<file path="src/rtl/branch_predictor.sv">
// Fetch-side gshare predictor: 2-bit PHT indexed by PC ^ GHR plus a direct-mapped BTB.
// Optional statistics counters are generated only when BP_STATS_EN is defined.
module branch_predictor #(
  parameter int unsigned PHT_IDX_W = 8,
  parameter int unsigned BTB_IDX_W = 4
) (
  input  logic                 clk,
  input  logic                 rst,
  input  logic [31:0]          F_PC,
  output logic                 F_pred_taken,
  output logic [PHT_IDX_W-1:0] F_pht_idx,
  output logic                 F_btb_hit,
  output logic [31:0]          F_btb_target,
  output logic [31:0]          F_next_pc,
  input  logic                 ex_update_en,
  input  logic                 ex_actual_taken,
  input  logic [31:0]          ex_pc,
  input  logic [31:0]          ex_actual_target,
  input  logic [PHT_IDX_W-1:0] ex_pht_idx,
  input  logic                 redirect_valid,
  output logic [31:0]          stat_updates,
  output logic [31:0]          stat_mispredicts
);

  localparam int unsigned PhtEntries = 2 ** PHT_IDX_W;
  localparam int unsigned BtbEntries = 2 ** BTB_IDX_W;
  localparam int unsigned TagW       = 32 - BTB_IDX_W - 2;

  logic [1:0]           pht_q   [PhtEntries];
  logic                 valid_q [BtbEntries];
  logic [TagW-1:0]      tag_q   [BtbEntries];
  logic [31:0]          tgt_q   [BtbEntries];
  logic [PHT_IDX_W-1:0] ghr_q;

  logic [PHT_IDX_W-1:0] lk_idx;
  logic [BTB_IDX_W-1:0] lk_set;
  logic [TagW-1:0]      lk_tag;
  logic [BTB_IDX_W-1:0] up_set;
  logic [TagW-1:0]      up_tag;
  logic [1:0]           pht_cur;
  logic [1:0]           pht_nxt;

  // Lookup: purely combinational, sees pre-update table and history state.
  always_comb begin
    lk_idx       = F_PC[PHT_IDX_W+1:2] ^ ghr_q;
    lk_set       = F_PC[BTB_IDX_W+1:2];
    lk_tag       = F_PC[31:BTB_IDX_W+2];
    F_pht_idx    = lk_idx;
    F_btb_hit    = valid_q[lk_set] && (tag_q[lk_set] == lk_tag);
    F_btb_target = F_btb_hit ? tgt_q[lk_set] : 32'h0;
    F_pred_taken = pht_q[lk_idx][1] & F_btb_hit;
    F_next_pc    = F_pred_taken ? F_btb_target : F_PC + 32'd4;
  end

  always_comb begin
    up_set  = ex_pc[BTB_IDX_W+1:2];
    up_tag  = ex_pc[31:BTB_IDX_W+2];
    pht_cur = pht_q[ex_pht_idx];
    pht_nxt = pht_cur;
    if (ex_actual_taken && pht_cur != 2'b11) begin
      pht_nxt = pht_cur + 2'b01;
    end else if (!ex_actual_taken && pht_cur != 2'b00) begin
      pht_nxt = pht_cur - 2'b01;
    end
  end

  always_ff @(posedge clk or negedge rst) begin
    if (!rst) begin
      for (int unsigned i = 0; i < PhtEntries; i++) pht_q[i] <= 2'b01;
    end else if (ex_update_en) begin
      pht_q[ex_pht_idx] <= pht_nxt;
    end
  end

  always_ff @(posedge clk or negedge rst) begin
    if (!rst) begin
      for (int unsigned i = 0; i < BtbEntries; i++) begin
        valid_q[i] <= 1'b0;
        tag_q[i]   <= '0;
        tgt_q[i]   <= '0;
      end
    end else if (ex_update_en && ex_actual_taken) begin
      valid_q[up_set] <= 1'b1;
      tag_q[up_set]   <= up_tag;
      tgt_q[up_set]   <= ex_actual_target;
    end
  end

  // History is non-speculative: shifts only on resolved updates.
  always_ff @(posedge clk or negedge rst) begin
    if (!rst) begin
      ghr_q <= '0;
    end else if (ex_update_en) begin
      ghr_q <= {ghr_q[PHT_IDX_W-2:0], ex_actual_taken};
    end
  end

`ifdef BP_STATS_EN
  logic [31:0] stat_upd_q;
  logic [31:0] stat_mis_q;
  logic        unused_addr_bits;

  always_ff @(posedge clk or negedge rst) begin
    if (!rst) begin
      stat_upd_q <= '0;
      stat_mis_q <= '0;
    end else if (ex_update_en) begin
      if (stat_upd_q != 32'hFFFF_FFFF) stat_upd_q <= stat_upd_q + 32'd1;
      if (redirect_valid && stat_mis_q != 32'hFFFF_FFFF) stat_mis_q <= stat_mis_q + 32'd1;
    end
  end

  assign stat_updates     = stat_upd_q;
  assign stat_mispredicts = stat_mis_q;
  assign unused_addr_bits = ^{F_PC[1:0], ex_pc[1:0]};
`else
  logic unused_addr_bits;

  assign stat_updates     = 32'h0;
  assign stat_mispredicts = 32'h0;
  assign unused_addr_bits = ^{F_PC[1:0], ex_pc[1:0], redirect_valid};
`endif

endmodule

</file>
<file path="config.mk">
export PLATFORM = asap7
export DESIGN_NAME = branch_predictor
export DESIGN_NICKNAME = d
export VERILOG_FILES = /design/src/rtl/branch_predictor.sv
export SDC_FILE = /design/constraint.sdc
export NUM_CORES = 2
export LEC_CHECK = 0
export BUFFER_PORTS_ARGS = -buffer_cell BUFx4_ASAP7_75t_R
export CORE_ASPECT_RATIO = 1.25
export CORE_MARGIN = 1.5
export CORE_UTILIZATION = 60
export CORNER = TC
export DETAILED_ROUTE_END_ITERATION = 10
export GPL_ROUTABILITY_DRIVEN = 0
export MAX_ROUTING_LAYER = M5
export PLACE_DENSITY = 0.79
export SYNTH_ARGS = -nofsm -noshare
export SYNTH_HDL_FRONTEND = slang
export SYNTH_SLANG_ARGS = --single-unit
</file>
<file path="constraint.sdc">
# times in ps, capacitances in fF
create_clock -name clk -period 575 [get_ports clk]
set_clock_uncertainty 15 [all_clocks]
set_input_delay 57.5 -clock clk [delete_from_list [all_inputs] [get_ports clk]]
set_output_delay 57.5 -clock clk [all_outputs]
set_load 3 [all_outputs]
</file>
<file path="asap7_excerpts/config.mk">
# Excerpt of asap7/config.mk
# A value set with ?= is a default, which the design's own settings replace.
export DONT_USE_CELLS          = *x1p*_ASAP7* *xp*_ASAP7*
export DONT_USE_CELLS          += SDF* ICG*
export MIN_ROUTING_LAYER       ?= M2
export MIN_CLK_ROUTING_LAYER   ?= M4
export MAX_ROUTING_LAYER       ?= M7
</file>
<file path="asap7_excerpts/tech.lef">
# Excerpt of asap7/lef/asap7_tech_1x_201209.lef
LAYER M1
  TYPE ROUTING ;
  DIRECTION VERTICAL ;
  PITCH 0.036 ;
  WIDTH 0.018 ;
END M1
LAYER M2
  TYPE ROUTING ;
  DIRECTION HORIZONTAL ;
  WIDTH 0.018 ;
  PITCH 0.045 0.036 ;
END M2
LAYER M3
  TYPE ROUTING ;
  DIRECTION VERTICAL ;
  PITCH 0.036 ;
  WIDTH 0.018 ;
END M3
LAYER M4
  TYPE ROUTING ;
  DIRECTION HORIZONTAL ;
  PITCH 0.048 ;
  WIDTH 0.024 ;
END M4
LAYER M5
  TYPE ROUTING ;
  DIRECTION VERTICAL ;
  PITCH 0.048 ;
  WIDTH 0.024 ;
END M5
LAYER M6
  TYPE ROUTING ;
  DIRECTION HORIZONTAL ;
  PITCH 0.064 ;
  WIDTH 0.032 ;
END M6
LAYER M7
  TYPE ROUTING ;
  DIRECTION VERTICAL ;
  PITCH 0.064 ;
  WIDTH 0.032 ;
  TYPE ROUTING ;
  DIRECTION VERTICAL ;
END M7
# Excerpt of asap7/lef/asap7sc7p5t_28_R_1x_220121a.lef
SITE asap7sc7p5t
  CLASS CORE ;
  SIZE 0.054 BY 0.270 ;
END asap7sc7p5t
</file>
<file path="asap7_excerpts/setRC.tcl">
# Excerpt of asap7/setRC.tcl
# kohm/um and fF/um, for estimates until the routed wires are extracted.
set_layer_rc -layer M2 -resistance 4.62311E-02 -capacitance 1.84542E-01
set_layer_rc -layer M3 -resistance 3.63251E-02 -capacitance 1.53955E-01
set_layer_rc -layer M4 -resistance 2.03083E-02 -capacitance 1.89434E-01
set_layer_rc -layer M5 -resistance 1.93005E-02 -capacitance 1.71593E-01
set_layer_rc -layer M6 -resistance 1.18619E-02 -capacitance 1.76146E-01
set_layer_rc -layer M7 -resistance 1.25311E-02 -capacitance 1.47030E-01
set_wire_rc -signal -resistance 3.23151E-02 -capacitance 1.73323E-01
set_wire_rc -clock -resistance 5.13971E-02 -capacitance 1.44549E-01
</file>
<file path="asap7_excerpts/cells.lib">
/* Excerpt of the cell library that the flow read, with its values unchanged. Cells: for some kinds
   of gate, the type with the most total area after synthesis. It also covers part of the worst
   setup path after synthesis. Some of that path's arcs have their delay table, in full. All files
   have the units and conditions of the first. Other cells, attributes and tables are omitted. */
/* asap7/lib/NLDM/asap7sc7p5t_AO_RVT_TT_nldm_211120.lib.gz */
library (asap7sc7p5t_AO_RVT_TT_nldm_211120) {
  delay_model : table_lookup;
  capacitive_load_unit (1,ff);
  leakage_power_unit : "1pW";
  time_unit : "1ps";
  voltage_unit : "1V";
  input_threshold_pct_fall : 50;
  input_threshold_pct_rise : 50;
  nom_temperature : 25;
  nom_voltage : 0.7;
  output_threshold_pct_fall : 50;
  output_threshold_pct_rise : 50;
  slew_lower_threshold_pct_fall : 10;
  slew_lower_threshold_pct_rise : 10;
  slew_upper_threshold_pct_fall : 90;
  slew_upper_threshold_pct_rise : 90;
  operating_conditions (PVT_0P7V_25C) {
    process : 1;
    temperature : 25;
    voltage : 0.7;
  }
  lu_table_template (delay_template_7x7_x1) {
    variable_1 : input_net_transition;
    variable_2 : total_output_net_capacitance;
  }
  cell (AO21x1_ASAP7_75t_R) {
    area : 0.08748;
    leakage_power () {
      value : 121.333;
    }
    pin (Y) {
      direction : output;
      function : "(A1 * A2) + (B)";
    }
    pin (A1) {
      direction : input;
      capacitance : 0.556025;
      rise_capacitance : 0.556025;
      fall_capacitance : 0.547479;
    }
    pin (A2) {
      direction : input;
      capacitance : 0.57002;
      rise_capacitance : 0.57002;
      fall_capacitance : 0.56961;
    }
    pin (B) {
      direction : input;
      capacitance : 0.570737;
      rise_capacitance : 0.56451;
      fall_capacitance : 0.570737;
    }
  }
  cell (AO21x2_ASAP7_75t_R) {
    area : 0.10206;
    pin (Y) {
      direction : output;
      function : "(A1 * A2) + (B)";
      timing () {
        related_pin : "A2";
        timing_sense : positive_unate;
        timing_type : combinational;
        cell_fall (delay_template_7x7_x1) {
          index_1 ("5, 10, 20, 40, 80, 160, 320");
          index_2 ("1.44, 2.88, 5.76, 11.52, 23.04, 46.08, 92.16");
          values ( \
            "23.5354, 26.9824, 32.6931, 42.7599, 61.7633, 99.2473, 173.997", \
            "24.9563, 28.4278, 34.1788, 44.0796, 63.0937, 100.579, 175.328", \
            "28.0026, 31.4617, 37.1796, 47.2686, 66.2733, 103.749, 178.501", \
            "33.9511, 37.398, 43.0959, 53.2107, 72.2346, 109.7, 184.445", \
            "42.598, 46.2892, 52.2381, 62.551, 81.6795, 119.11, 193.843", \
            "54.65, 58.6022, 64.8778, 75.3364, 94.5397, 132.234, 206.941", \
            "71.016, 75.4902, 82.2718, 93.0711, 112.282, 149.605, 224.652" \
          );
        }
      }
    }
    pin (A1) {
      direction : input;
      capacitance : 0.556339;
      rise_capacitance : 0.556339;
      fall_capacitance : 0.548766;
    }
    pin (A2) {
      direction : input;
      capacitance : 0.5718;
      rise_capacitance : 0.5718;
      fall_capacitance : 0.571398;
    }
    pin (B) {
      direction : input;
      capacitance : 0.572446;
      rise_capacitance : 0.565206;
      fall_capacitance : 0.572446;
    }
  }
}
/* asap7/lib/NLDM/asap7sc7p5t_INVBUF_RVT_TT_nldm_220122.lib.gz */
library (asap7sc7p5t_INVBUF_RVT_TT_nldm_211120) {
  lu_table_template (delay_template_7x7_x1) {
    variable_1 : input_net_transition;
    variable_2 : total_output_net_capacitance;
  }
  cell (BUFx3_ASAP7_75t_R) {
    area : 0.08748;
    pin (Y) {
      direction : output;
      function : "A";
      timing () {
        related_pin : "A";
        timing_sense : positive_unate;
        timing_type : combinational;
        cell_rise (delay_template_7x7_x1) {
          index_1 ("5, 10, 20, 40, 80, 160, 320");
          index_2 ("1.44, 2.88, 5.76, 11.52, 23.04, 46.08, 92.16");
          values ( \
            "15.3359, 17.743, 21.9643, 29.8402, 45.2127, 75.7325, 136.685", \
            "17.108, 19.5031, 23.7218, 31.6066, 46.9681, 77.5072, 138.462", \
            "20.3993, 22.7706, 26.961, 34.7612, 50.1283, 80.6707, 141.619", \
            "25.6271, 28.069, 32.3295, 40.228, 55.5787, 85.9752, 146.954", \
            "32.6833, 35.2581, 39.5581, 47.4627, 62.842, 93.3083, 154.336", \
            "41.9449, 44.8229, 49.3642, 57.2867, 72.6131, 103.187, 164.469", \
            "53.6869, 56.99, 62.0785, 70.2437, 85.4655, 115.86, 176.886" \
          );
        }
      }
    }
    pin (A) {
      direction : input;
      capacitance : 0.62959;
      rise_capacitance : 0.62959;
      fall_capacitance : 0.629566;
    }
  }
}
/* asap7/lib/NLDM/asap7sc7p5t_OA_RVT_TT_nldm_211120.lib.gz */
library (asap7sc7p5t_OA_RVT_TT_nldm_211120) {
  cell (OA211x2_ASAP7_75t_R) {
    area : 0.11664;
    leakage_power () {
      value : 158.446;
    }
    pin (Y) {
      direction : output;
      function : "(A1 * B * C) + (A2 * B * C)";
    }
    pin (A1) {
      direction : input;
      capacitance : 0.488092;
      rise_capacitance : 0.483123;
      fall_capacitance : 0.488092;
    }
    pin (A2) {
      direction : input;
      capacitance : 0.516908;
      rise_capacitance : 0.516651;
      fall_capacitance : 0.516908;
    }
    pin (B) {
      direction : input;
      capacitance : 0.393812;
      rise_capacitance : 0.393812;
      fall_capacitance : 0.387549;
    }
    pin (C) {
      direction : input;
      capacitance : 0.404454;
      rise_capacitance : 0.404454;
      fall_capacitance : 0.395856;
    }
  }
}
/* asap7/lib/NLDM/asap7sc7p5t_SEQ_RVT_TT_nldm_220123.lib */
library (asap7sc7p5t_SEQ_RVT_TT_nldm_220123) {
  cell (DFFASRHQNx1_ASAP7_75t_R) {
    area : 0.37908;
    leakage_power () {
      value : 288.555;
    }
    pin (QN) {
      direction : output;
      function : "IQN";
    }
    pin (CLK) {
      direction : input;
      capacitance : 0.462899;
      rise_capacitance : 0.462899;
      fall_capacitance : 0.461096;
    }
    pin (D) {
      direction : input;
      capacitance : 0.561679;
      rise_capacitance : 0.561679;
      fall_capacitance : 0.558755;
    }
    pin (RESETN) {
      direction : input;
      capacitance : 0.73979;
      rise_capacitance : 0.73979;
      fall_capacitance : 0.737324;
    }
    pin (SETN) {
      direction : input;
      capacitance : 1.07945;
      rise_capacitance : 1.07724;
      fall_capacitance : 1.07945;
    }
    ff (IQN,IQNN) {
      clear : "!SETN";
      clocked_on : "CLK";
      next_state : "!D";
      preset : "!RESETN";
    }
  }
}
/* asap7/lib/NLDM/asap7sc7p5t_SIMPLE_RVT_TT_nldm_211120.lib.gz */
library (asap7sc7p5t_SIMPLE_RVT_TT_nldm_211120) {
  lu_table_template (delay_template_7x7_x1) {
    variable_1 : input_net_transition;
    variable_2 : total_output_net_capacitance;
  }
  cell (AND5x2_ASAP7_75t_R) {
    area : 0.2916;
    pin (Y) {
      direction : output;
      function : "(A * B * C * D * E)";
      timing () {
        related_pin : "E";
        timing_sense : positive_unate;
        timing_type : combinational;
        cell_rise (delay_template_7x7_x1) {
          index_1 ("5, 10, 20, 40, 80, 160, 320");
          index_2 ("5.76, 11.52, 23.04, 46.08, 92.16, 184.32, 368.64");
          values ( \
            "49.6507, 62.7399, 86.5214, 132.417, 223.635, 405.928, 770.311", \
            "50.8171, 63.9418, 87.6989, 133.59, 224.82, 407.121, 771.498", \
            "52.7088, 65.8344, 89.598, 135.497, 226.704, 409.009, 773.393", \
            "55.7327, 68.8504, 92.6101, 138.512, 229.746, 412.02, 776.404", \
            "60.1443, 73.3997, 97.2791, 143.204, 234.438, 416.721, 781.101", \
            "66.0025, 79.4502, 103.484, 149.594, 240.946, 423.158, 787.526", \
            "72.7798, 86.6897, 111.044, 157.17, 248.643, 431.323, 795.487" \
          );
        }
      }
    }
    pin (A) {
      direction : input;
      capacitance : 0.997415;
      rise_capacitance : 0.99156;
      fall_capacitance : 0.997415;
    }
    pin (B) {
      direction : input;
      capacitance : 0.948971;
      rise_capacitance : 0.948971;
      fall_capacitance : 0.914831;
    }
    pin (C) {
      direction : input;
      capacitance : 0.977818;
      rise_capacitance : 0.977818;
      fall_capacitance : 0.94302;
    }
    pin (D) {
      direction : input;
      capacitance : 0.947618;
      rise_capacitance : 0.947618;
      fall_capacitance : 0.90668;
    }
    pin (E) {
      direction : input;
      capacitance : 0.934934;
      rise_capacitance : 0.934934;
      fall_capacitance : 0.895598;
    }
  }
  cell (NAND2x1_ASAP7_75t_R) {
    area : 0.08748;
    leakage_power () {
      value : 91.2355;
    }
    pin (Y) {
      direction : output;
      function : "(!A) + (!B)";
    }
    pin (A) {
      direction : input;
      capacitance : 0.990183;
      rise_capacitance : 0.990183;
      fall_capacitance : 0.953971;
    }
    pin (B) {
      direction : input;
      capacitance : 0.990331;
      rise_capacitance : 0.988843;
      fall_capacitance : 0.990331;
    }
  }
}
</file>
---- Word level (Yosys, flattened, before mapping) ----
Index checks and enable logic that the tools add are counted.
word-level totals
  output and inout bits ................... 138
  memory bits (read-only) ................. 0
  word-level logic and storage cells ...... 361
  input port bits ......................... 109
  memories ................................ 0
  register bits after elaboration ......... 1464
  bits in latches ......................... 0
  RAM bits ................................ 0
operators by class
  add/subtract/negate cells ............... 3
  shift operators ......................... 0
  order comparisons ....................... 6
  bitwise logic cells ..................... 7
  reduce and logical (&&, ||, !) cells .... 8
  multipliers ............................. 0
  div/mod/pow operators ................... 0
  eq/ne operators ......................... 2
  muxes and demuxes ....................... 30
operators by type and width
  kind                                                 number
  bitwise mux 512 bit                                  2
  bitwise mux 416 bit                                  1
  two-way mux 32 bit                                   5
  binary-select mux 32 bit (select 4 bit)              1
  demux 32 bit (select 4 bit)                          1
  binary-select mux 26 bit (select 4 bit)              1
  demux 26 bit (select 4 bit)                          1
  two-way mux 26 bit                                   3
  adder 32 x 3 -> 32 bit (second input constant)       1
  binary-select mux 2 bit (select 8 bit)               2
  == test 26 bit                                       1
  >= comparator 9 bit (second input constant)          2
  NOT 8 -> 9 bit                                       2
  demux 2 bit (select 8 bit)                           1
  OR 16 bit                                            1
  two-way mux 2 bit                                    7
  >= comparator 5 bit (second input constant)          2
  NOT 4 -> 5 bit                                       2
  < comparator 9 x 1 -> 1 bit (second input constant)  1
  bitwise XOR 8 bit                                    1
  logical AND 1 bit                                    6
  < comparator 5 x 1 -> 1 bit (second input constant)  1
  binary-select mux 1 bit (select 4 bit)               1
  demux 1 bit (select 4 bit)                           1
  7 further kinds                                      9

---- Depth between registers and ports, before layout ----
  word-level depth ........................ 9
  gate-level depth with buffers ........... 16

---- Worst setup path before layout ----
OpenSTA, ideal clock, no wires.
  path type ............................... input-to-output
  start point ............................. in F_PC[3]
  end point ............................... out F_next_pc[31]
  cell stages on the path ................. 12
  arrival time ............................ 464.0 ps
  slack ................................... 38.5 ps
  buffers on the path ..................... 2
  path through ............................ BUFx3 BUFx2 AND5x1 AND4x1 AND3x2 AND5x2 AND2x4 AND4x1 AND2x2 AND3x1 XOR2x2 AO21x2
between the ends
  cells in the longest elaborated chain, start to end .. 8
RTL lines
  item                                                                    RTL line  text
  start: declaration                                                      9         input logic [31:0] F_PC,
  parallel branches: the longest is 7 deep, another holds NOT 8 -> 9 bit  -
  two-way mux 32 bit (*)                                                  52        F_next_pc = F_pred_taken ? F_btb_target : F_PC + 32'd4;
  end: declaration                                                        14        output logic [31:0] F_next_pc,
Every way passes the cells marked *. The select of a mux whose other input is x is not followed.

---- Final worst setup path ----
  start point ............................. reg ghr_q[0]
  end point ............................... out F_next_pc[28]
between the ends
  cells in the longest elaborated chain, start to end .. 7
RTL lines
  item                                                   RTL line  text
  start: declaration                                     33        logic [PHT_IDX_W-1:0] ghr_q;
  start signal: assignment                               94        ghr_q <= {ghr_q[PHT_IDX_W-2:0], ex_actual_taken};
  bitwise XOR 8 bit                                      45        lk_idx = F_PC[PHT_IDX_W+1:2] ^ ghr_q;
  NOT 8 -> 9 bit (not written as such)                   51        F_pred_taken = pht_q[lk_idx][1] & F_btb_hit;
  binary-select mux 2 bit (select 8 bit)                 51
  two-way mux 2 bit (not written as such) (2 in series)  51
  AND 1 bit                                              51
  two-way mux 32 bit                                     52
No other way between the ends. The select of a mux whose other input is x is not followed.

---- Cells and area after synthesis, for the excerpt's cell types ----
cells by type
  cell              number  area of all instances (µm²)
  DFFASRHQNx1       1464    554.973
  NAND2x1           1291    112.937
  AO21x1            1238    108.300
  OA211x2           702     81.881
  BUFx3             54      4.724
  AND5x2            2       0.583
  AO21x2            1       0.102
  other types (44)  4044    339.087
  total             8796    1202.588

---- Slew, load and delay along the worst setup path after synthesis ----
OpenSTA, ideal clock, no wires.
launch
  path type ............................... input-to-output
  arrival at the input port ............... 57.5 ps
arc by arc
  cell    arc      edges         input transition (ps)  load capacitance (fF)  cell delay (ps)  output arrival (ps)
  BUFx3   A to Y   rise to rise  0.0                    4.79                   18.8             76.3
  BUFx2   A to Y   rise to rise  18.2                   7.36                   34.2             110.5
  AND5x1  B to Y   rise to rise  35.9                   3.08                   53.1             163.6
  AND4x1  D to Y   rise to rise  36.8                   2.54                   43.8             207.4
  AND3x2  C to Y   rise to rise  30.4                   3.55                   38.8             246.2
  AND5x2  E to Y   rise to rise  23.9                   3.06                   47.1             293.3
  AND2x4  B to Y   rise to rise  23.7                   4.78                   26.6             320.0
  AND4x1  B to Y   rise to rise  15.9                   1.50                   34.8             354.7
  AND2x2  B to Y   rise to rise  21.4                   2.51                   27.1             381.8
  AND3x1  C to Y   rise to rise  16.5                   0.97                   26.7             408.6
  XOR2x2  B to Y   rise to fall  15.0                   0.57                   27.0             435.6
  AO21x2  A2 to Y  fall to fall  9.0                    3.00                   28.4             464.0
at the end point
  arrival time ............................ 464.0 ps
  data required time ...................... 502.5 ps
  slack ................................... 38.5 ps

==> summary.txt <==
Critical path
  • Crit path buffers/inverters: 4
  • Worst setup EP type: output port
  • CP Data Required Time: between 500 and 600 ps
  • Crit path launch type: flip-flop
  • WS Path Type: reg -> out
  • Top cell family by delay on the critical path: compound AO/OA/AOI/OAI gates
  • Slowest cell on the critical path: DFFASRHQNx1
  • Worst path cell trace: XOR2x2 -> BUFx3 -> BUFx3 -> OA211x2 -> OA33x2 -> AO21x1 -> AOI211x1 -> AOI211x1 -> OA22x2 -> NAND2x2 -> BUFx6f -> AO21x1 -> BUFx6f
  • Largest stage delay on the critical path: approximately 68 ps
  • Crit path DAT: between 600 and 700 ps
  • Max FO, Critical Path: 18

Floorplan
  • Die H: 53.05 um
  • Die Width: 43.04 um
  • Die area: 2284 um^2
  • Core Rows: 184
  • I/O Pins: 247
  • Core area: 1988 um^2
  • Initial core utilization: 0.6050

Outcome
  • Failing checks: max-slew violations, negative setup slack
  • Status: finished with violations

Yosys
  • Post-synthesis register bit count: 1464
  • Cells after Synth: about 8800
  • Count leader, synth: DFFASRHQNx1
  • Top cells by count, synth: 1464 x DFFASRHQNx1, 1291 x NAND2x1, 1238 x AO21x1, 743 x BUFx2, 739 x NOR2x1
  • Cell taking the most area after synthesis: DFFASRHQNx1
  • Synthesis Warnings: 1
  • FFs w/ async S/R, synth: 1.000
  • Cell Area, Synth: 1203 um^2
  • Yosys cell types: 51
  • Top cell type's share of synthesized area: 0.4615
  • Post-synthesis sequential area ratio: 0.4615
  • Dominant synthesized flop cell: DFFASRHQNx1
  • Synthesized area per cell: between 0.1 and 0.15 um^2
  • Top post-synthesis cells by area: DFFASRHQNx1 46%, NAND2x1 9.4%, AO21x1 9.0%

Timing
  • Fin crit share: 1.215
  • Fmax: ~1400 MHz
  • Worst-margin pin slew: approximately 420 ps
  • Hold Vio Cnt, Final: 0
  • Setup Viol. Count Final: 66
  • Max_slew headroom: -0.3235
  • RSZ-0062 raised after global routing: yes
  • Final WS setup: -123.8 ps
  • Tmin final: 698.8 ps
  • Slew Viols, Final: 124

Clock network
  • CTS max path bufs: 3
  • Root Buffer: BUFx16f
  • Clock latency on the worst-skew pair: 106 ps
  • Clk sinks: 1464
  • H-Tree Depth: 3
  • Clock-pin slew on the worst setup and hold paths: 20 ps
  • TritonCTS Buffers: 77
  • CTS tree: built

Final layout
  • Diode count: 0
  • Multi-input gate area: 559.8 um^2
  • Area delta synth->final: 12.79%
  • Share of cells above drive strength 1: 0.2612
  • Fill cells: between 9000 and 10000
  • Post-Route Utilization: 0.6823
  • Register Area: around 550 um^2
  • Non-Filler Cell Area, Final: 1356 um^2
  • Nets: 10540
  • Fin cells: 10950

Place
  • Port Buffer Count: 179
  • Post-DP HPWL: 21.26 mm
  • Dpl cell area: between 1000 and 1500 um^2
  • Dpl ws: -35.53 ps
  • Placed Cells: 10590

Global route
  • Global-route wire length before repair: 48.62 mm
  • Grt ovf: 0
  • Largest net degree at the start of global routing: 138
  • Vias in the first global route: approximately 80000
  • Total GRT Usage: 0.2196

Drt
  • Drt first pass iters: 6
  • Final WL: 33.35 mm
  • DRC viols: 0
  • WL/cell: 3.046 um
  • Antenna Nets Post-Route: 0
  • Vias/cell: 8.419
  • Detailed-route via count: 92160
  • First DRT Iteration DRCs: 3517

Power
  • Max IR drop VDD: between 3 and 4 mV
  • PD cells: 6317 nW/um^2
  • Lkg Pwr: 1.004 uW

Flow run
  • Max-cap violation count: 0

Hold path
  • Hold WC Path Type: in -> async
==> layout make-up <==
class / count / area share
clock buffer: 112 / 0.02796
clock inverter: 27 / 0.002494
inverter: 666 / 0.02167
multi-input combinational: 5851 / 0.4127
sequential: 1464 / 0.4092
tap: 461 / 0.009911
tie: 1528 / 0.04927
timing repair buffer: 838 / 0.06685
==> kinds of logic (layout without fill, tap and decap cells) <==
logic type               Yosys count  in the layout  synth area share
flip-flops                      1464           1464            0.4615
XOR/XNOR                          57             57          0.007602
buffers and inverters           1479           1643           0.07514
other                              2           1528        0.00007274
AO/OA/AOI/OAI                   2698           2698            0.2286
AND/OR/NAND/NOR                 3094           3094            0.2269
adder cells (fa/ha/maj)            2              2         0.0002182
==> metal layers <==
metal	routed length (um)	track usage	up-vias
M1	-	-	31210
M2	9231	0.3818	50850
M3	17520	0.3736	9280
M4	5550	0.03501	818
M5	1050	0.02979	0
M6	0	-	0
M7	0	-	-
==> power breakdown <==
part | internal [uW] | switching [uW]
combinational | 1170 | 1130
sequential | 3300 | 375
clock | 1490 | 1100
==> stage by stage <==
stage                     hold slack, ps  setup TNS [ps]  total power (uW)
after floorplan                    15.83               0              5479
after global placement             48.64           -1678              5870
after detailed placement           48.94           -1794              5905
after CTS                          2.972           -5636              8502
after global routing               12.30           -5907              8741
final                              18.64           -5521              8568
==> worst paths after layout <==
check	startpoint	to	slack (ps)	depth (start not counted)
min in group clk	ex_actual_target[3]	tgt_q[419]	19	5
worst max register to register	pht_q[170]	pht_q[259]	78	11
worst max-delay path	ghr_q[0]	F_next_pc[28]	-124	13
worst min-delay path	rst	pht_q[307]	19	4
worst min register to register	ghr_q[3]	ghr_q[3]	49	1
max in group asynchronous	rst	tag_q[195]	301	5
==> what timing repair did <==
| action | in CTS | in global routing |
|---|---|---|
| setup buffers | 28 | 12 |
| gates cloned | 6 | 0 |
| pin swaps | 16 | 17 |
| endpoints found under the hold margin | 1041 | 0 |
| setup endpoints to repair | 66 | 66 |
| hold buffers | 169 | 0 |
==> worst reg2reg max path, stage by stage, from the launching register on <==
cell,delay (ps)
DFFASRHQNx1,65
NAND2x1,12
OA211x2,36
OR4x1,42
OA211x2,44
AND4x1,23
OR5x1,47
OR3x1,36
MAJx2,44
BUFx6f,33
BUFx6f,56
OA21x2,31
==> sequential cells by signal (all words and copies together) (netlist names) <==
name,count
pht_q,512
valid_q,16
tgt_q,512
tag_q,416
ghr_q,8
==> cells in the final DEF, fill, tap and decap left out, drive strengths merged, types with 3 or more instances in the layout <==
cell type,Yosys,routed
AND2,196,196
AND3,423,423
AND4,25,25
AND5,8,8
AO21,1239,1239
AO22,19,19
AO221,5,5
AO32,11,11
AO33,22,22
AOI21,14,14
AOI211,5,5
BUF,813,950
CKINVDC,0,3
DFFASRHQN,1464,1464
INV,666,690
NAND2,1292,1292
NAND3,4,4
NOR2,740,740
NOR3,3,3
OA21,530,530
OA211,702,702
OA33,64,64
OAI21,76,76
OR2,158,158
OR3,215,215
OR4,25,25
OR5,5,5
TIEHI,1,1464
TIELO,1,64
XNOR2,33,33
XOR2,24,24
(Power assumes the default switching activity.)
